The PDK used here is ASAP7 with modified .lib files: the timing, capacitance and power values were changed, while the .lef, .gds and wire RC files are unchanged. All results below are for the modified .lib, and differ from what the original PDK gives.

==> src/rtl/riscv_mem_arbiter.sv <==
// Arbitrates one single-ported memory between instruction fetch and load/store.
// Accesses have a bounded wait. Define RISCV_MEMARB_RR_EN for round-robin arbitration on contention.
module riscv_mem_arbiter #(
  parameter int TIMEOUT = 255,
  parameter int CNT_W   = 8
) (
  input  logic        clk,
  input  logic        rst,
  input  logic        i_req,
  input  logic [31:0] i_addr,
  output logic [31:0] i_rdata,
  output logic        i_valid,
  output logic        i_err,
  input  logic        d_read,
  input  logic        d_write,
  input  logic [31:0] d_addr,
  input  logic [31:0] d_wdata,
  input  logic [2:0]  d_funct3,
  output logic [31:0] d_rdata,
  output logic        d_valid,
  output logic        d_err,
  output logic        stall_if,
  output logic        stall_mem,
  output logic        mem_req,
  output logic        mem_we,
  output logic [31:0] mem_addr,
  output logic [31:0] mem_wdata,
  output logic [2:0]  mem_size,
  input  logic [31:0] mem_rdata,
  input  logic        mem_ready
);

  typedef enum logic [1:0] {IDLE, D_BUSY, I_BUSY, DONE} state_t;

  localparam logic [CNT_W:0] TIMEOUT_L  = (CNT_W+1)'(TIMEOUT);
  localparam bit             TIMEOUT_EN = (TIMEOUT != 0);

  state_t      state_q, state_d;
  logic [CNT_W-1:0] cnt_q, cnt_d;
  logic [CNT_W:0]   cnt_inc;
  logic        mem_req_q, mem_req_d;
  logic        mem_we_q, mem_we_d;
  logic [31:0] mem_addr_q, mem_addr_d;
  logic [31:0] mem_wdata_q, mem_wdata_d;
  logic [2:0]  mem_size_q, mem_size_d;
  logic [31:0] i_rdata_q, i_rdata_d;
  logic [31:0] d_rdata_q, d_rdata_d;
  logic        i_valid_q, i_valid_d;
  logic        d_valid_q, d_valid_d;
  logic        i_err_q, i_err_d;
  logic        d_err_q, d_err_d;
  logic        d_any;
  logic        grant_d;

  assign d_any   = d_read | d_write;
  assign cnt_inc = {1'b0, cnt_q} + (CNT_W+1)'(1);

`ifdef RISCV_MEMARB_RR_EN
  // last_grant_q: 0 = data was granted last, 1 = fetch was granted last.
  logic last_grant_q, last_grant_d;

  assign grant_d = d_any & ~(i_req & ~last_grant_q);

  always_ff @(posedge clk) begin
    if (rst) last_grant_q <= 1'b0;
    else     last_grant_q <= last_grant_d;
  end
`else
  assign grant_d = d_any;
`endif

  always_comb begin
    state_d     = state_q;
    cnt_d       = cnt_q;
    mem_req_d   = mem_req_q;
    mem_we_d    = mem_we_q;
    mem_addr_d  = mem_addr_q;
    mem_wdata_d = mem_wdata_q;
    mem_size_d  = mem_size_q;
    i_rdata_d   = i_rdata_q;
    d_rdata_d   = d_rdata_q;
    i_valid_d   = 1'b0;
    d_valid_d   = 1'b0;
    i_err_d     = 1'b0;
    d_err_d     = 1'b0;
`ifdef RISCV_MEMARB_RR_EN
    last_grant_d = last_grant_q;
`endif
    unique case (state_q)
      IDLE: begin
        cnt_d = '0;
        if (grant_d) begin
          state_d     = D_BUSY;
          mem_req_d   = 1'b1;
          mem_we_d    = d_write;
          mem_addr_d  = d_addr;
          mem_wdata_d = d_wdata;
          mem_size_d  = d_funct3;
`ifdef RISCV_MEMARB_RR_EN
          last_grant_d = 1'b0;
`endif
        end else if (i_req) begin
          state_d    = I_BUSY;
          mem_req_d  = 1'b1;
          mem_we_d   = 1'b0;
          mem_addr_d = i_addr;
          mem_size_d = 3'b010;
`ifdef RISCV_MEMARB_RR_EN
          last_grant_d = 1'b1;
`endif
        end
      end
      D_BUSY, I_BUSY: begin
        // A ready arriving on the timeout cycle still completes the access.
        if (mem_ready) begin
          state_d   = DONE;
          mem_req_d = 1'b0;
          cnt_d     = '0;
          if (state_q == I_BUSY) begin
            i_rdata_d = mem_rdata;
            i_valid_d = 1'b1;
          end else begin
            d_valid_d = 1'b1;
            if (!mem_we_q) d_rdata_d = mem_rdata;
          end
        end else if (TIMEOUT_EN && (cnt_inc == TIMEOUT_L)) begin
          state_d   = DONE;
          mem_req_d = 1'b0;
          cnt_d     = '0;
          if (state_q == I_BUSY) i_err_d = 1'b1;
          else                   d_err_d = 1'b1;
        end else begin
          cnt_d = cnt_inc[CNT_W-1:0];
        end
      end
      DONE: begin
        state_d = IDLE;
      end
      default: begin
        state_d = IDLE;
      end
    endcase
  end

  always_ff @(posedge clk) begin
    if (rst) begin
      state_q     <= IDLE;
      cnt_q       <= '0;
      mem_req_q   <= 1'b0;
      mem_we_q    <= 1'b0;
      mem_addr_q  <= '0;
      mem_wdata_q <= '0;
      mem_size_q  <= '0;
      i_rdata_q   <= '0;
      d_rdata_q   <= '0;
      i_valid_q   <= 1'b0;
      d_valid_q   <= 1'b0;
      i_err_q     <= 1'b0;
      d_err_q     <= 1'b0;
    end else begin
      state_q     <= state_d;
      cnt_q       <= cnt_d;
      mem_req_q   <= mem_req_d;
      mem_we_q    <= mem_we_d;
      mem_addr_q  <= mem_addr_d;
      mem_wdata_q <= mem_wdata_d;
      mem_size_q  <= mem_size_d;
      i_rdata_q   <= i_rdata_d;
      d_rdata_q   <= d_rdata_d;
      i_valid_q   <= i_valid_d;
      d_valid_q   <= d_valid_d;
      i_err_q     <= i_err_d;
      d_err_q     <= d_err_d;
    end
  end

  assign mem_req   = mem_req_q;
  assign mem_we    = mem_we_q;
  assign mem_addr  = mem_addr_q;
  assign mem_wdata = mem_wdata_q;
  assign mem_size  = mem_size_q;
  assign i_rdata   = i_rdata_q;
  assign d_rdata   = d_rdata_q;
  assign i_valid   = i_valid_q;
  assign d_valid   = d_valid_q;
  assign i_err     = i_err_q;
  assign d_err     = d_err_q;

  assign stall_if  = i_req & ~i_valid_q & ~i_err_q;
  assign stall_mem = d_any & ~d_valid_q & ~d_err_q;

endmodule

==> config.mk <==
export PLATFORM = asap7
export DESIGN_NAME = riscv_mem_arbiter
export DESIGN_NICKNAME = d
export VERILOG_FILES = /design/src/rtl/riscv_mem_arbiter.sv
export SDC_FILE = /design/constraint.sdc
export NUM_CORES = 1
export LEC_CHECK = 0
export BC_NLDM_LIB_FILES = /design/modified/asap7sc7p5t_AO_RVT_FF_nldm_211120.lib /design/modified/asap7sc7p5t_INVBUF_RVT_FF_nldm_220122.lib /design/modified/asap7sc7p5t_OA_RVT_FF_nldm_211120.lib /design/modified/asap7sc7p5t_SIMPLE_RVT_FF_nldm_211120.lib /design/modified/asap7sc7p5t_SEQ_RVT_FF_nldm_220123.lib
export BUFFER_PORTS_ARGS = -buffer_cell BUFx2_ASAP7_75t_R
export CAP_MARGIN = 15
export CORE_ASPECT_RATIO = 1.2
export CORE_UTILIZATION = 40
export CORNER = BC
export CTS_BUF_LIST = BUFx4_ASAP7_75t_R
export CTS_CLUSTER_SIZE = 28
export DETAILED_ROUTE_END_ITERATION = 8
export HOLD_SLACK_MARGIN = 5.0
export PLACE_DENSITY = 0.68
export SYNTH_ARGS = -nofsm -noshare
export SYNTH_HDL_FRONTEND = slang
export SYNTH_SLANG_ARGS = --single-unit
export TNS_END_PERCENT = 100
==> constraint.sdc <==
# times in ps, capacitances in fF
create_clock -name clk -period 550 [get_ports clk]
set_input_delay 82.5 -clock clk [delete_from_list [all_inputs] [get_ports clk]]
set_output_delay 82.5 -clock clk [all_outputs]
set_load 10 [all_outputs]
==> asap7_excerpts/config.mk <==
# Excerpt of asap7/config.mk
# A value set with ?= is a default, which the design's own settings replace.
export DONT_USE_CELLS          = *x1p*_ASAP7* *xp*_ASAP7*
export DONT_USE_CELLS          += SDF* ICG*
export IO_PLACER_H             ?= M4
export IO_PLACER_V             ?= M5
export PLACE_DENSITY ?= 0.60
export MIN_ROUTING_LAYER       ?= M2
export MIN_CLK_ROUTING_LAYER   ?= M4
export MAX_ROUTING_LAYER       ?= M7
==> asap7_excerpts/tech.lef <==
# Excerpt of asap7/lef/asap7_tech_1x_201209.lef
LAYER M1
  TYPE ROUTING ;
  DIRECTION VERTICAL ;
  PITCH 0.036 ;
  WIDTH 0.018 ;
END M1
LAYER M2
  TYPE ROUTING ;
  DIRECTION HORIZONTAL ;
  WIDTH 0.018 ;
  PITCH 0.045 0.036 ;
END M2
LAYER M3
  TYPE ROUTING ;
  DIRECTION VERTICAL ;
  PITCH 0.036 ;
  WIDTH 0.018 ;
END M3
LAYER M4
  TYPE ROUTING ;
  DIRECTION HORIZONTAL ;
  PITCH 0.048 ;
  WIDTH 0.024 ;
END M4
LAYER M5
  TYPE ROUTING ;
  DIRECTION VERTICAL ;
  PITCH 0.048 ;
  WIDTH 0.024 ;
END M5
LAYER M6
  TYPE ROUTING ;
  DIRECTION HORIZONTAL ;
  PITCH 0.064 ;
  WIDTH 0.032 ;
END M6
LAYER M7
  TYPE ROUTING ;
  DIRECTION VERTICAL ;
  PITCH 0.064 ;
  WIDTH 0.032 ;
  TYPE ROUTING ;
  DIRECTION VERTICAL ;
END M7
# Excerpt of asap7/lef/asap7sc7p5t_28_R_1x_220121a.lef
SITE asap7sc7p5t
  CLASS CORE ;
  SIZE 0.054 BY 0.270 ;
END asap7sc7p5t
==> asap7_excerpts/setRC.tcl <==
# Excerpt of asap7/setRC.tcl
# kohm/um and fF/um, for estimates until the routed wires are extracted.
set_layer_rc -layer M2 -resistance 4.62311E-02 -capacitance 1.84542E-01
set_layer_rc -layer M3 -resistance 3.63251E-02 -capacitance 1.53955E-01
set_layer_rc -layer M4 -resistance 2.03083E-02 -capacitance 1.89434E-01
set_layer_rc -layer M5 -resistance 1.93005E-02 -capacitance 1.71593E-01
set_layer_rc -layer M6 -resistance 1.18619E-02 -capacitance 1.76146E-01
set_layer_rc -layer M7 -resistance 1.25311E-02 -capacitance 1.47030E-01
set_wire_rc -signal -resistance 3.23151E-02 -capacitance 1.73323E-01
set_wire_rc -clock -resistance 5.13971E-02 -capacitance 1.44549E-01
==> asap7_excerpts/modified/cells.lib <==
/* modified .lib: these are not the original PDK's values */
/* Excerpt of the modified library that the flow read. Cells: for some kinds of gate, the type with
   the most total area after synthesis of run 1. Some cells of the worst setup path after layout of
   run 1 are included. Some of that path's arcs have their delay table, with only the index points
   near the path's slews and loads. Further tables are examples, with their first few index points
   only. Units and nominal conditions, the same in each file, are given once. Other cells,
   attributes and tables are omitted. */
/* /design/modified/asap7sc7p5t_AO_RVT_FF_nldm_211120.lib (modified) */
library (asap7sc7p5t_AO_RVT_FF_nldm_211120) {
  delay_model : table_lookup;
  capacitive_load_unit (1,ff);
  leakage_power_unit : "1pW";
  time_unit : "1ps";
  voltage_unit : "1V";
  nom_voltage : 0.77;
  lu_table_template (delay_template_7x7_x1) {
    variable_1 : input_net_transition;
    variable_2 : total_output_net_capacitance;
  }
  cell (AO21x1_ASAP7_75t_R) {
    area : 0.08748;
    leakage_power () {
      value : 160.75;
    }
    pin (Y) {
      direction : output;
      function : "(A1 * A2) + (B)";
      timing () {
        related_pin : "A1";
        timing_sense : positive_unate;
        timing_type : combinational;
        cell_rise (delay_template_7x7_x1) {
          index_1 ("5, 10");
          index_2 ("0.72, 1.44");
          values ( \
            "15.751, 18.6568", \
            "16.8726, 19.783" \
          );
        }
      }
    }
    pin (A1) {
      direction : input;
      capacitance : 0.651008;
      rise_capacitance : 0.651008;
      fall_capacitance : 0.642177;
    }
    pin (A2) {
      direction : input;
      capacitance : 0.665882;
      rise_capacitance : 0.665882;
      fall_capacitance : 0.665701;
    }
    pin (B) {
      direction : input;
      capacitance : 0.666186;
      rise_capacitance : 0.658159;
      fall_capacitance : 0.666186;
    }
  }
}
/* /design/modified/asap7sc7p5t_INVBUF_RVT_FF_nldm_220122.lib (modified) */
library (asap7sc7p5t_INVBUF_RVT_FF_nldm_211120) {
  lu_table_template (delay_template_7x7_x1) {
    variable_1 : input_net_transition;
    variable_2 : total_output_net_capacitance;
  }
  cell (BUFx2_ASAP7_75t_R) {
    area : 0.0729;
    leakage_power () {
      value : 214.837;
    }
    pin (Y) {
      direction : output;
      function : "A";
      timing () {
        related_pin : "A";
        timing_sense : positive_unate;
        timing_type : combinational;
        cell_fall (delay_template_7x7_x1) {
          index_1 ("5, 10, 20");
          index_2 ("1.44, 2.88, 5.76");
          values ( \
            "13.1272, 15.2934, 19.0326", \
            "14.7323, 16.9002, 20.6107", \
            "17.7954, 19.9718, 23.6849" \
          );
        }
      }
    }
    pin (A) {
      direction : input;
      capacitance : 0.55396;
      rise_capacitance : 0.55396;
      fall_capacitance : 0.553638;
    }
  }
  cell (BUFx3_ASAP7_75t_R) {
    area : 0.08748;
    pin (Y) {
      direction : output;
      function : "A";
      timing () {
        related_pin : "A";
        timing_sense : positive_unate;
        timing_type : combinational;
        cell_fall (delay_template_7x7_x1) {
          index_1 ("10, 20, 40");
          index_2 ("23.04, 46.08, 92.16");
          values ( \
            "31.3599, 48.9067, 83.8869", \
            "34.3892, 51.9175, 86.9118", \
            "39.2602, 56.7977, 91.7541" \
          );
        }
      }
    }
    pin (A) {
      direction : input;
      capacitance : 0.665772;
      rise_capacitance : 0.665631;
      fall_capacitance : 0.665772;
    }
  }
  cell (INVx1_ASAP7_75t_R) {
    area : 0.04374;
    leakage_power () {
      value : 81.2143;
    }
    pin (Y) {
      direction : output;
      function : "!A";
      timing () {
        related_pin : "A";
        timing_sense : negative_unate;
        timing_type : combinational;
        cell_rise (delay_template_7x7_x1) {
          index_1 ("5, 10, 20");
          index_2 ("0.72, 1.44");
          values ( \
            "6.28063, 8.66876", \
            "8.06795, 10.7023", \
            "10.5973, 14.0966" \
          );
        }
      }
    }
    pin (A) {
      direction : input;
      capacitance : 0.526461;
      rise_capacitance : 0.526432;
      fall_capacitance : 0.526461;
    }
  }
}
/* /design/modified/asap7sc7p5t_OA_RVT_FF_nldm_211120.lib (modified) */
library (asap7sc7p5t_OA_RVT_FF_nldm_211120) {
  lu_table_template (delay_template_7x7_x1) {
    variable_1 : input_net_transition;
    variable_2 : total_output_net_capacitance;
  }
  power_lut_template (power_template_7x7_x1) {
    variable_1 : input_transition_time;
    variable_2 : total_output_net_capacitance;
  }
  cell (OA211x2_ASAP7_75t_R) {
    area : 0.11664;
    leakage_power () {
      value : 147.226;
    }
    pin (Y) {
      direction : output;
      function : "(A1 * B * C) + (A2 * B * C)";
      timing () {
        related_pin : "A2";
        timing_sense : positive_unate;
        timing_type : combinational;
        cell_rise (delay_template_7x7_x1) {
          index_1 ("160, 320");
          index_2 ("1.44, 2.88");
          values ( \
            "44.5826, 48.0756", \
            "53.0866, 57.1427" \
          );
        }
      }
      internal_power () {
        related_pin : "C";
        when : "(!A1 * A2 * B)";
        rise_power (power_template_7x7_x1) {
          index_1 ("5, 10");
          index_2 ("1.44, 2.88");
          values ( \
            "0.222521, 0.228338", \
            "0.220458, 0.226078" \
          );
        }
      }
    }
    pin (A1) {
      direction : input;
      capacitance : 0.562813;
      rise_capacitance : 0.558105;
      fall_capacitance : 0.562813;
    }
    pin (A2) {
      direction : input;
      capacitance : 0.593236;
      rise_capacitance : 0.59287;
      fall_capacitance : 0.593236;
    }
    pin (B) {
      direction : input;
      capacitance : 0.454498;
      rise_capacitance : 0.454498;
      fall_capacitance : 0.447503;
    }
    pin (C) {
      direction : input;
      capacitance : 0.465151;
      rise_capacitance : 0.465151;
      fall_capacitance : 0.456708;
    }
  }
}
/* /design/modified/asap7sc7p5t_SIMPLE_RVT_FF_nldm_211120.lib (modified) */
library (asap7sc7p5t_SIMPLE_RVT_FF_nldm_250407) {
  lu_table_template (delay_template_7x7) {
    variable_1 : input_net_transition;
    variable_2 : total_output_net_capacitance;
  }
  power_lut_template (power_template_7x7) {
    variable_1 : input_transition_time;
    variable_2 : total_output_net_capacitance;
  }
  cell (AND2x2_ASAP7_75t_R) {
    area : 0.08748;
    cell_leakage_power : 137.998;
    leakage_power () {
      value : 137.998;
    }
    pin (Y) {
      direction : output;
      function : "(A * B)";
      timing () {
        related_pin : "A";
        timing_sense : positive_unate;
        timing_type : combinational;
        cell_rise (delay_template_7x7) {
          index_1 ("5, 10");
          index_2 ("1.44, 2.88, 5.76");
          values ( \
            "22.8693, 26.7852, 33.5402", \
            "24.3957, 28.3079, 35.054" \
          );
        }
      }
    }
    pin (A) {
      direction : input;
      capacitance : 0.469387;
      rise_capacitance : 0.469387;
      fall_capacitance : 0.460016;
    }
    pin (B) {
      direction : input;
      capacitance : 0.478919;
      rise_capacitance : 0.478195;
      fall_capacitance : 0.478919;
    }
  }
  cell (NAND2x1_ASAP7_75t_R) {
    area : 0.08748;
    cell_leakage_power : 148.967;
    leakage_power () {
      value : 148.967;
    }
    pin (Y) {
      direction : output;
      function : "(!A) + (!B)";
      timing () {
        related_pin : "A";
        timing_sense : negative_unate;
        timing_type : combinational;
        cell_rise (delay_template_7x7) {
          index_1 ("80, 160");
          index_2 ("23.04, 46.08");
          values ( \
            "97.9412, 161.551", \
            "127.251, 191.499" \
          );
        }
      }
      internal_power () {
        related_pin : "B";
        rise_power (power_template_7x7) {
          index_1 ("5, 10");
          index_2 ("0.72, 1.44");
          values ( \
            "0.279711, 0.305815", \
            "0.255113, 0.277761" \
          );
        }
      }
    }
    pin (A) {
      direction : input;
      capacitance : 1.07898;
      rise_capacitance : 1.07898;
      fall_capacitance : 1.04531;
    }
    pin (B) {
      direction : input;
      capacitance : 1.08055;
      rise_capacitance : 1.07894;
      fall_capacitance : 1.08055;
    }
  }
  cell (NOR2x1_ASAP7_75t_R) {
    area : 0.08748;
    cell_leakage_power : 86.6998;
    leakage_power () {
      value : 86.6998;
    }
    pin (Y) {
      direction : output;
      function : "(!A * !B)";
      timing () {
        related_pin : "A";
        timing_sense : negative_unate;
        timing_type : combinational;
        cell_rise (delay_template_7x7) {
          index_1 ("5, 10");
          index_2 ("0.72, 1.44");
          values ( \
            "11.2577, 14.392", \
            "13.2798, 16.5141" \
          );
        }
      }
    }
    pin (A) {
      direction : input;
      capacitance : 1.27464;
      rise_capacitance : 1.23172;
      fall_capacitance : 1.27464;
    }
    pin (B) {
      direction : input;
      capacitance : 1.2919;
      rise_capacitance : 1.2919;
      fall_capacitance : 1.28961;
    }
  }
  cell (OR2x2_ASAP7_75t_R) {
    area : 0.08748;
    pin (Y) {
      direction : output;
      function : "(A) + (B)";
      timing () {
        related_pin : "A";
        timing_sense : positive_unate;
        timing_type : combinational;
        cell_fall (delay_template_7x7) {
          index_1 ("5, 10, 20");
          index_2 ("1.44, 2.88, 5.76");
          values ( \
            "23.7669, 27.2805, 33.137", \
            "25.4627, 28.9735, 34.8377", \
            "28.6586, 32.1709, 38.0284" \
          );
        }
      }
    }
    pin (A) {
      direction : input;
      capacitance : 0.510966;
      rise_capacitance : 0.499745;
      fall_capacitance : 0.510966;
    }
    pin (B) {
      direction : input;
      capacitance : 0.509117;
      rise_capacitance : 0.509117;
      fall_capacitance : 0.508609;
    }
  }
  cell (OR5x1_ASAP7_75t_R) {
    area : 0.11664;
    cell_leakage_power : 79.8624;
    leakage_power () {
      value : 79.8624;
    }
    pin (Y) {
      direction : output;
      function : "(A) + (B) + (C) + (D) + (E)";
    }
    pin (A) {
      direction : input;
      capacitance : 0.504933;
      rise_capacitance : 0.504933;
      fall_capacitance : 0.503238;
    }
    pin (B) {
      direction : input;
      capacitance : 0.465005;
      rise_capacitance : 0.454865;
      fall_capacitance : 0.465005;
    }
    pin (C) {
      direction : input;
      capacitance : 0.463222;
      rise_capacitance : 0.452589;
      fall_capacitance : 0.463222;
    }
    pin (D) {
      direction : input;
      capacitance : 0.463583;
      rise_capacitance : 0.452124;
      fall_capacitance : 0.463583;
    }
    pin (E) {
      direction : input;
      capacitance : 0.499868;
      rise_capacitance : 0.487679;
      fall_capacitance : 0.499868;
    }
  }
  cell (XNOR2x2_ASAP7_75t_R) {
    area : 0.16038;
    cell_leakage_power : 197.587;
    leakage_power () {
      value : 197.587;
    }
    pin (Y) {
      direction : output;
      function : "(A * B) + (!A * !B)";
      timing () {
        related_pin : "A";
        timing_sense : non_unate;
        timing_type : combinational;
        cell_rise (delay_template_7x7) {
          index_1 ("5, 10");
          index_2 ("1.44, 2.88");
          values ( \
            "33.3838, 37.0343", \
            "35.244, 38.9032" \
          );
        }
      }
    }
    pin (A) {
      direction : input;
      capacitance : 0.844147;
      rise_capacitance : 0.839147;
      fall_capacitance : 0.844147;
    }
    pin (B) {
      direction : input;
      capacitance : 0.791185;
      rise_capacitance : 0.791185;
      fall_capacitance : 0.716209;
    }
  }
}
/* /design/modified/asap7sc7p5t_SEQ_RVT_FF_nldm_220123.lib (modified) */
library (asap7sc7p5t_SEQ_RVT_FF_nldm_220123) {
  lu_table_template (delay_template_7x7) {
    variable_1 : input_net_transition;
    variable_2 : total_output_net_capacitance;
  }
  power_lut_template (passive_power_template_7x1) {
    variable_1 : input_transition_time;
  }
  cell (DFFHQNx1_ASAP7_75t_R) {
    area : 0.2916;
    leakage_power () {
      value : 333.043;
    }
    pin (QN) {
      direction : output;
      function : "IQN";
      timing () {
        related_pin : "CLK";
        timing_sense : non_unate;
        timing_type : rising_edge;
        cell_rise (delay_template_7x7) {
          index_1 ("5, 10, 20");
          index_2 ("0.72, 1.44, 2.88");
          values ( \
            "34.0924, 37.4571, 42.9582", \
            "35.6811, 39.0055, 44.5129", \
            "38.2706, 41.6373, 47.1374" \
          );
        }
      }
    }
    pin (CLK) {
      direction : input;
      capacitance : 0.51157;
      rise_capacitance : 0.5071;
      fall_capacitance : 0.51157;
      internal_power () {
        when : "(!D * !QN)";
        fall_power (passive_power_template_7x1) {
          index_1 ("5, 10, 20");
          values ( \
            "0.693441, 0.687844, 0.682862" \
          );
        }
      }
    }
    pin (D) {
      direction : input;
      capacitance : 0.608923;
      rise_capacitance : 0.608923;
      fall_capacitance : 0.606871;
    }
    ff (IQN,IQNN) {
      clocked_on : "CLK";
      next_state : "!D";
    }
  }
}
(results with the modified .lib)
The excerpt's cells in the synthesized netlist of run 1
{ "synth_cells_by_type": {"columns": ["lib_cell", "count", "area_um2"], "rows": [
  ["DFFHQNx1", 147, 42.865],
  ["OA211x2", 132, 15.396],
  ["NAND2x1", 101, 8.835],
  ["INVx1", 148, 6.474],
  ["AO21x1", 69, 6.036],
  ["BUFx2", 57, 4.155],
  ["AND2x2", 37, 3.237],
  ["NOR2x1", 8, 0.700],
  ["OR5x1", 3, 0.350],
  ["XNOR2x2", 2, 0.321],
  ["BUFx3", 3, 0.262],
  ["OR2x2", 3, 0.262],
  ["other types (12)", 32, 3.674],
  ["total", 742, 92.568]
]} }

Slew, load and delay along the final worst setup path of run 1
Extracted parasitics: loads include the wires, and delays are computed at the effective capacitance, not at the whole load.
{ "layout_launch": {"kind": "input to register", "input_arrival_ps": 82.5} }
{ "layout_path_arcs": {"columns": ["lib_cell", "pins", "edge_in_out", "wire_delay_in_ps", "input_slew_ps", "output_load_fF", "arc_delay_ps", "t_out_ps"], "rows": [
  ["BUFx2", "A -> Y", "fall -> fall", 0.0, 0.1, 3.03, 13.7, 96.3],
  ["OR2x2", "A -> Y", "fall -> fall", 0.5, 11.1, 3.28, 30.0, 126.8],
  ["BUFx3", "A -> Y", "fall -> fall", 0.3, 18.3, 54.39, 36.4, 163.5],
  ["NAND2x1", "A -> Y", "fall -> rise", 32.7, 139.5, 24.79, 121.4, 317.6],
  ["OA211x2", "A2 -> Y", "rise -> rise", 9.2, 187.8, 0.67, 44.1, 370.9]
]} }
{ "layout_capture": {"t_arrival_ps": 371.0, "t_required_ps": 592.9, "setup_slack_ps": 222.0} }

(results with the modified .lib)
==> results of run 1 <==
## worst reg2reg max path, stage delays in order (launching register included)
cell	delay (ps)
DFFHQNx1	60
AND2x2	35
BUFx3	34
OAI21x1	83
BUFx6f	49
NAND2x1	24
OA211x2	24
## where the power goes
| part | internal (mW) | switching, mW | total (mW) |
|---|---|---|---|
| registers | 0.466 | 0.0311 | 0.497 |
| logic | 0.195 | 0.321 | 0.516 |
| clock network | 0.0996 | 0.172 | 0.271 |
| total | 0.761 | 0.524 | 1.28 |
## sequential cells by signal, indices dropped and copies added, names as in the netlist
signal / flops
mem_wdata: 32
d_valid: 1
i_valid: 1
mem_we: 1
cnt_q: 8
i_rdata: 32
state_q: 2
mem_req: 1
d_err: 1
i_err: 1
mem_size: 3
d_rdata: 32
mem_addr: 32
## path summary, 6_finish.rpt
check                  start             to  slack [ps]  cells past startpoint
setup reg to reg  state_q[0]   mem_addr[21]         234                      6
hold reg to reg      mem_req        mem_req          48                      1
hold / removal           rst        mem_req          46                      2
setup / recovery     d_write  mem_wdata[10]         222                      5
## layout make-up
class	count	area share (%)
timing repair buffer	281	17.5
clock inverter	15	3.02
sequential	147	36.4
tap	122	3.02
multi-input combinational	387	33.0
inverter	148	5.51
clock buffer	17	1.47
## synth_stat cells
library cell | instances | share of area (%)
AOI221x1 | 2 | 0.44
XOR2x2 | 1 | 0.17
OAI21x1 | 1 | 0.13
AO32x1 | 10 | 1.3
OR3x4 | 1 | 0.14
AOI21x1 | 1 | 0.13
BUFx2 | 57 | 4.5
OR4x1 | 3 | 0.33
OR2x2 | 3 | 0.28
INVx1 | 148 | 7.0
OR5x1 | 3 | 0.38
NOR2x1 | 8 | 0.76
AND2x2 | 37 | 3.5
DFFHQNx1 | 147 | 46
BUFx3 | 3 | 0.28
AND2x4 | 1 | 0.16
OR2x4 | 1 | 0.13
NAND2x1 | 101 | 9.5
AND4x1 | 3 | 0.33
AO21x1 | 69 | 6.5
AND3x1 | 6 | 0.57
XNOR2x2 | 2 | 0.35
OR3x1 | 2 | 0.19
OA211x2 | 132 | 17
## layer usage
| layer | vias to the layer above | GRT usage [%] | routed length [um] |
|---|---|---|---|
| M3 | 465 | 15.5 | 927 |
| M1 | 2910 | - | - |
| M5 | 0 | 3.55 | 126 |
| M4 | 145 | 5.47 | 297 |
| M6 | 0 | 0 | 0 |
| M2 | 3608 | 19.3 | 827 |
| M7 | - | 0 | 0 |
## cell families after synthesis
logic type	Yosys count
AND/OR/NAND/NOR	169
AO/OA/AOI/OAI	215
flip-flops	147
buffers and inverters	208
XOR/XNOR	3
==> results.json, run 1 <==
{
  "status": "finished clean",
  "final-seq-area_um2": 42.9,
  "fin_crit_sh_pct": 59.6,
  "p_per_area_nw_per_um2": 10900,
  "grt_usage_pct": 8.81,
  "required_ps": 593,
  "synthesis.nets": 879,
  "cts_sinks": 147,
  "wl_mm": 2.18,
  "fillers": 1214,
  "max_stage_delay_ps": 121,
  "synth_xor_area_share_pct": 0.520,
  "drt-initial-drc-count": 183,
  "remaining_drc_errors": 0,
  "std_cell_rows": 61,
  "path_delay_family": "simple AND/OR/NAND/NOR gates",
  "final_cell_mix": "BUFx2 (275), INVx1 (147), DFFHQNx1 (147)",
  "cts_buffers": 17,
  "netlist_instances": 742,
  "pin_count": 276,
  "dieWidth_um": 15.9,
  "syn-cell-area_um2": 92.6,
  "nets": 1119,
  "cts_tree": "done",
  "hold_viol_final": 0,
  "grt_first_pass_wirelength_mm": 3.36,
  "drtAntennaViolNets": 0,
  "diodes": 0,
  "portBuffers": 275,
  "hp-class": "in2reg",
  "vias_per_cell": 6.38,
  "dr_total_vias": 7128,
  "report.power.total_mw": 1.28,
  "ys_types": 24,
  "synth-simple-area-share_pct": 16.3,
  "path_clk_slew_ps": 19,
  "vdd_drop_max_uv": 2720,
  "multiInputGateArea_um2": 38.8,
  "clock_latency_ps": 54,
  "final_core_utilization_pct": 51.7,
  "fmax_mhz": 3050,
  "cts_resized": 0,
  "grt_pass1_vias": 6817,
  "path_buf_inv": 2,
  "end_kind": "flop",
  "synth-seq-cells": 147,
  "start_kind": "input pin",
  "drive_above_1_share_pct": 49.6,
  "cts_setup_buffers": 0,
  "post_drt_wl_per_cell_um": 1.95,
  "cts_max_level": 4,
  "synth-compound-area-share_pct": 25.1,
  "maxSlewHeadroom_pct": 25.1,
  "synth-seq-area-share_pct": 46.3,
  "die_height_um": 18.7,
  "p_leak_nw": 143,
  "crit_chain": "BUFx2 -> OR2x2 -> BUFx3 -> NAND2x1 -> OA211x2",
  "worst_hold_slack_ps": 45.7,
  "holdBufCountCts": 0,
  "initial_core_util_pct": 40.7,
  "cp_slowest_cell": "NAND2x1",
  "cts_root_buffer": "BUFx4",
  "avgSynthCellArea_um2": 0.125,
  "max_cap_viol_count": 0,
  "final-setup-viol-count": 0,
  "yosys_warnings": 1,
  "path_class": "in2reg",
  "final_common_cell": "BUFx2",
  "synthAdderAreaFrac_pct": 0,
  "grt_max_degree": 76,
  "min_period_ps": 328,
  "slew_violations": 0,
  "place_ws_ps": 189,
  "dpl.cell_count": 1085,
  "gp_congestion": 0.555,
  "arrival_ps": 371,
  "setup_ws_ps": 222,
  "clk_path_buf_depth": 2,
  "place_area_um2": 112,
  "gr-total-overflow": 0,
  "worst_slew_pin_slew_ps": 240,
  "skew_ps": 3.41,
  "fin_setup_tns_ps": 0,
  "place_hpwl_mm": 1.59,
  "syn_to_final_growth_pct": 27.1,
  "first_pass_iters": 3,
  "synth_comb_area_leader": "compound AO/OA/AOI/OAI gates",
  "crit_path_max_fanout": 66,
  "rsz0062_at_grt": "no",
  "final_cells": 1117,
  "fp.coreArea_um2": 228,
  "final_area_um2": 118,
  "die_area_um2": 297
}
(Power assumes the default switching activity.)
==> inputs of run 2 (changes only) <==
==> constraint.sdc (replaced) <==
# times in ps, capacitances in fF
create_clock -name clk -period 329 [get_ports clk]
set_input_delay 49.35 -clock clk [delete_from_list [all_inputs] [get_ports clk]]
set_output_delay 49.35 -clock clk [all_outputs]
set_load 10 [all_outputs]
(results with the modified .lib)
==> run 2 against run 1 <==
  * Clock-buffer cell count stayed put
  * Die area stayed put
  * Global-route usage hardly changed
  * Hold slack worse by 35 ps
  * Clock skew hardly changed
  * Clock power is 68% higher
  * Critical endpoint is now cnt_q[4]
  * Utilization is 0.26 points higher
  * Power is 67% higher
  * Register-to-register slack worse by 160 ps
  * First-iteration DRC count is 6.6% lower
  * Combinational power is 67% higher
  * Cell count is 0.36% higher
==> results.json, run 2 (same netlist as run 1, synthesis figures left out) <==
{
  "status": "finished clean",
  "fp.coreArea_um2": 228,
  "post_drt_wl_per_cell_um": 1.93,
  "setup_ws_ps": 74.3,
  "cts_root_buffer": "BUFx4",
  "first_pass_iters": 4,
  "hold-path-endpoint": "mem_req",
  "gp_congestion": 0.551,
  "fin_setup_tns_ps": 0,
  "vdd_drop_max_uv": 4600,
  "worstReg2RegStart": "state_q[0]",
  "grt_usage_pct": 8.79,
  "final_cell_mix": "BUFx2 (275), INVx1 (147), DFFHQNx1 (147)",
  "required_ps": 374,
  "min_period_ps": 255,
  "fin_crit_sh_pct": 77.4,
  "drive_above_1_share_pct": 49.8,
  "p_leak_nw": 145,
  "path_class": "reg2reg",
  "cts_sinks": 147,
  "cts_max_level": 4,
  "holdBufCountCts": 0,
  "final_common_cell": "BUFx2",
  "grt_max_degree": 141,
  "path_clk_slew_ps": 19,
  "nets": 1123,
  "die_height_um": 18.7,
  "final_area_um2": 118,
  "start_kind": "flop",
  "slew_violations": 0,
  "worst_slew_pin_slew_ps": 138,
  "cts_tree": "done",
  "arrival_ps": 300,
  "multiInputGateArea_um2": 38.8,
  "maxSlewHeadroom_pct": 56.9,
  "syn_to_final_growth_pct": 27.8,
  "remaining_drc_errors": 0,
  "grt_first_pass_wirelength_mm": 3.37,
  "place_area_um2": 113,
  "gr-total-overflow": 0,
  "crit_path_max_fanout": 11,
  "drtAntennaViolNets": 0,
  "hold-path-cell-count": 2,
  "portBuffers": 275,
  "cts_setup_buffers": 0,
  "cts_resized": 0,
  "final_cells": 1121,
  "die_area_um2": 297,
  "final-setup-viol-count": 0,
  "end_kind": "flop",
  "initial_core_util_pct": 40.7,
  "r2r_cells": 4,
  "p_per_area_nw_per_um2": 18100,
  "dr_total_vias": 7195,
  "wl_mm": 2.17,
  "skew_ps": 3.41,
  "place_hpwl_mm": 1.57,
  "vias_per_cell": 6.42,
  "final-seq-area_um2": 42.9,
  "dieWidth_um": 15.9,
  "diodes": 0,
  "std_cell_rows": 61,
  "clock_latency_ps": 54,
  "pin_count": 276,
  "rsz0062_at_grt": "no",
  "r2r_slack_ps": 74,
  "clk_path_buf_depth": 2,
  "hp-class": "in2reg",
  "drt-initial-drc-count": 171,
  "place_ws_ps": 61.3,
  "fillers": 1201,
  "timing.rr.end": "cnt_q[4]",
  "cts_buffers": 17,
  "grt_pass1_vias": 6806,
  "fmax_mhz": 3930,
  "worst_hold_slack_ps": 10.6,
  "hold_viol_final": 0,
  "dpl.cell_count": 1089,
  "max_cap_viol_count": 0,
  "min_from": "rst"
}
-- run 2: worst max-delay path, cell delays in order (launching register included) --
cell and delay, ps:
DFFHQNx1 60, XOR2x2 61, AND3x1 60, AND3x1 44, AO21x1 17
-- run 2: stage by stage --
step | utilization [%] | power (mW)
3_5_place_dp | 49.6 | 1.72
4_1_cts | 51.9 | 2.16
3_3_place_gp | 49.6 | 1.72
5_1_grt | 51.9 | 2.21
2_1_floorplan | - | 1.55
6_report | 51.9 | 2.15
-- run 2: cell type report --
cell class | count | area share [%]
Clock buffer | 17 | 1.47
Clock inverter | 15 | 3.01
Inverter | 148 | 5.49
Multi-Input combinational cell | 387 | 32.8
Sequential cell | 147 | 36.2
Tap cell | 122 | 3.01
Timing Repair Buffer | 285 | 17.9
-- run 2: how the worst max path moves through the flow --
stage                         end       start  depth (start not counted)  slack, ps
floorplan               stall_mem     d_write                          5         79
global placement    mem_wdata[27]     d_write                          6         60
detailed placement  mem_wdata[26]     d_write                          6         61
CTS                      cnt_q[4]  state_q[0]                          4         79
global route             cnt_q[4]  state_q[0]                          4         68
finish                   cnt_q[4]  state_q[0]                          4         74
-- run 2: power breakdown --
group,total (mW),switching [mW],internal (mW)
sequential,0.831,0.0516,0.779
clock,0.454,0.288,0.167
combinational,0.861,0.539,0.323
-- run 2: layer usage --
layer,wire (um),part of all wire [%],up-vias,GRT usage (%)
M1,-,-,2918,-
M2,812,38,3622,19.4
M3,911,42,506,15.4
M4,322,15,149,5.74
M5,118,5.5,0,3.23
M6,0,0,0,0
M7,0,0,-,0
==> inputs of run 3 (changes only) <==
--- a/config.mk
+++ b/config.mk
@@ -5,6 +5,7 @@
 export SDC_FILE = /design/constraint.sdc
 export NUM_CORES = 1
 export LEC_CHECK = 0
+export ABC_AREA = 1
 export BC_NLDM_LIB_FILES = /design/modified/asap7sc7p5t_AO_RVT_FF_nldm_211120.lib /design/modified/asap7sc7p5t_INVBUF_RVT_FF_nldm_220122.lib /design/modified/asap7sc7p5t_OA_RVT_FF_nldm_211120.lib /design/modified/asap7sc7p5t_SIMPLE_RVT_FF_nldm_211120.lib /design/modified/asap7sc7p5t_SEQ_RVT_FF_nldm_220123.lib
 export BUFFER_PORTS_ARGS = -buffer_cell BUFx2_ASAP7_75t_R
 export CAP_MARGIN = 15
@@ -15,7 +16,7 @@
 export CTS_CLUSTER_SIZE = 28
 export DETAILED_ROUTE_END_ITERATION = 8
 export HOLD_SLACK_MARGIN = 5.0
-export PLACE_DENSITY = 0.68
+export PLACE_DENSITY = 0.67
 export SYNTH_ARGS = -nofsm -noshare
 export SYNTH_HDL_FRONTEND = slang
 export SYNTH_SLANG_ARGS = --single-unit
==> constraint.sdc (replaced) <==
# times in ps, capacitances in fF
create_clock -name clk -period 260 [get_ports clk]
set_input_delay 39 -clock clk [delete_from_list [all_inputs] [get_ports clk]]
set_output_delay 39 -clock clk [all_outputs]
set_load 10 [all_outputs]
(results with the modified .lib)
==> run 3 against run 2 <==
  * Flip-flop and latch count stayed put
  * Synthesized cell count is 6.2% higher
  * Setup slack worse by 59 ps
  * Hold slack worse by 2.4 ps
  * Area after synthesis is 4.1% higher
  * Register-to-register slack worse by 59 ps
  * Largest power group unchanged
  * Clock-buffer cell count stayed put
  * Fmax is 4.0% higher
  * Global-route usage is 0.40 points lower
  * Sequential power is 29% higher
  * Critical endpoint is now cnt_q[3]
==> results.json, run 3 <==
{
  "gp_congestion": 0.552,
  "cts_max_level": 4,
  "place_hpwl_mm": 1.61,
  "grt_max_degree": 65,
  "cts_tree": "done",
  "hold_viol_final": 0,
  "vias_per_cell": 5.98,
  "std_cell_rows": 62,
  "r2r_slack_ps": 15,
  "worst_hold_slack_ps": 8.28,
  "initial_core_util_pct": 40.8,
  "required_ps": 303,
  "crit_path_max_fanout": 6,
  "dieWidth_um": 16.2,
  "final-setup-viol-count": 0,
  "yosysTopAreaCell": "DFFHQNx1",
  "grt_first_pass_wirelength_mm": 3.38,
  "p_per_area_nw_per_um2": 21600,
  "synth-seq-area-share_pct": 44.5,
  "hp-class": "in2reg",
  "p_leak_nw": 157,
  "fin_setup_tns_ps": 0,
  "fp.coreArea_um2": 236,
  "place_area_um2": 118,
  "drtAntennaViolNets": 0,
  "synthesis.nets": 925,
  "maxSlewHeadroom_pct": 69.3,
  "syn-cell-area_um2": 96.3,
  "netlist_instances": 788,
  "final_cell_mix": "BUFx2 (339), INVx1 (192), DFFHQNx1 (147)",
  "post_drt_wl_per_cell_um": 1.74,
  "fin_crit_sh_pct": 94.2,
  "vdd_drop_max_uv": 6430,
  "ys_types": 29,
  "path_clk_slew_ps": 18,
  "min_period_ps": 245,
  "drt-initial-drc-count": 137,
  "fmax_mhz": 4080,
  "grt_usage_pct": 8.39,
  "cts_resized": 0,
  "clk_path_buf_depth": 2,
  "drive_above_1_share_pct": 51.2,
  "final_area_um2": 127,
  "yosys_warnings": 1,
  "first_pass_iters": 4,
  "start_kind": "flop",
  "pin_count": 276,
  "final_common_cell": "BUFx2",
  "grt_pass1_vias": 7045,
  "syn_to_final_growth_pct": 31.7,
  "switching_share_pct": 41.7,
  "wl_mm": 2.17,
  "end_kind": "flop",
  "slew_violations": 0,
  "die_area_um2": 307,
  "switching_power_mw": 1.14,
  "avgSynthCellArea_um2": 0.122,
  "worst_slew_pin_slew_ps": 98.1,
  "die_height_um": 19.0,
  "netlist_top_cells_area": "DFFHQNx1 (44%), NAND2x1 (13%), OA211x2 (12%)",
  "dr_total_vias": 7469,
  "path_class": "reg2reg",
  "cts_buffers": 17,
  "async_flop_share_pct": 0,
  "p_seq_share_pct": 38.9,
  "status": "finished clean",
  "diodes": 0,
  "cts_sinks": 147,
  "combPwrFrac_pct": 42.2,
  "max_cap_viol_count": 0,
  "nets": 1250,
  "report.power.total_mw": 2.74,
  "remaining_drc_errors": 0,
  "gr-total-overflow": 0,
  "yosys_most_used_dff": "DFFHQNx1",
  "arrival_ps": 288,
  "synth-seq-cells": 147,
  "synth_common_cells": "INVx1 (193), DFFHQNx1 (147), NAND2x1 (144)",
  "synth_top_area_share_pct": 44.5,
  "clock_latency_ps": 53,
  "portBuffers": 275,
  "synth_most_common_cell": "INVx1",
  "final_core_utilization_pct": 53.8,
  "rsz0062_at_grt": "no",
  "skew_ps": 2.82,
  "cts_root_buffer": "BUFx4",
  "cts_setup_buffers": 0,
  "p_clk_share_pct": 18.9,
  "holdBufCountCts": 42,
  "p_int_mw": 1.60
}
-- run 3: changes by cell type after synthesis, sizes merged, moves of 4 or more --
cell and change:
NAND3 +6, OA21 +64, AO21 -65, AND2 -33, OA211 -36, OAI21 +36
NAND2 +44, AOI21 +4, INV +47, BUF -9, AO32 -10
-- run 3: path summary, 6_finish.rpt --
check,depth (start not counted),to,start
worst min register to register,3,mem_req,mem_req
worst min-delay path,2,d_valid,mem_ready
worst max register to register,7,cnt_q[3],cnt_q[0]
worst max-delay path,7,cnt_q[3],cnt_q[0]
-- run 3: metrics by stage --
stage               worst slack [ps]  cells
finish                          15.1   1248
global route                    4.14   1248
CTS                             14.0   1226
detailed placement              14.4   1154
global placement                17.7   1154
floorplan                       22.8    788
-- run 3: cell type report --
cell class | instances | area (um^2)
clock buffers | 17 | 1.74
clock inverters | 13 | 2.11
fillers | 1263 | 109
inverters | 195 | 8.63
multi-input cells | 395 | 41.3
flip-flops and latches | 147 | 42.9
well taps | 124 | 3.62
repair buffers | 357 | 26.6
-- run 3: power groups by stage --
| stage | combinational, mW | sequential, mW | clock (mW) |
|---|---|---|---|
| final | 1.16 | 1.07 | 0.517 |
| after global routing | 1.20 | 1.07 | 0.552 |
| after CTS | 1.16 | 1.07 | 0.528 |
| after detailed placement | 1.14 | 1.10 | 0 |
| after global placement | 1.13 | 1.10 | 0 |
| after floorplan | 0.912 | 1.09 | 0 |
-- run 3: cell families after synthesis --
kind of cell	after synthesis	synth area share, %
XOR/XNOR	5	0.832
AO/OA/AOI/OAI	210	24.4
buffers and inverters	246	12.8
flip-flops	147	44.5
AND/OR/NAND/NOR	180	17.4
-- run 3: critical path: stages (launching register included) --
cell and delay [ps]:
DFFHQNx1 54, NOR2x2 34, NAND3x2 28, OAI21x1 12, NAND2x1 16, OAI21x1 28
NAND2x2 22, AND3x2 38
-- run 3: per-layer routing --
layer	routed length [um]	share of wire, %	up-vias	global-route usage (%)
M1	-	-	3112	-
M2	822	38	3765	18.2
M3	967	45	451	15.3
M4	254	12	141	4.45
M5	127	5.8	0	3.60
M6	0	0	0	0
M7	0	0	-	0
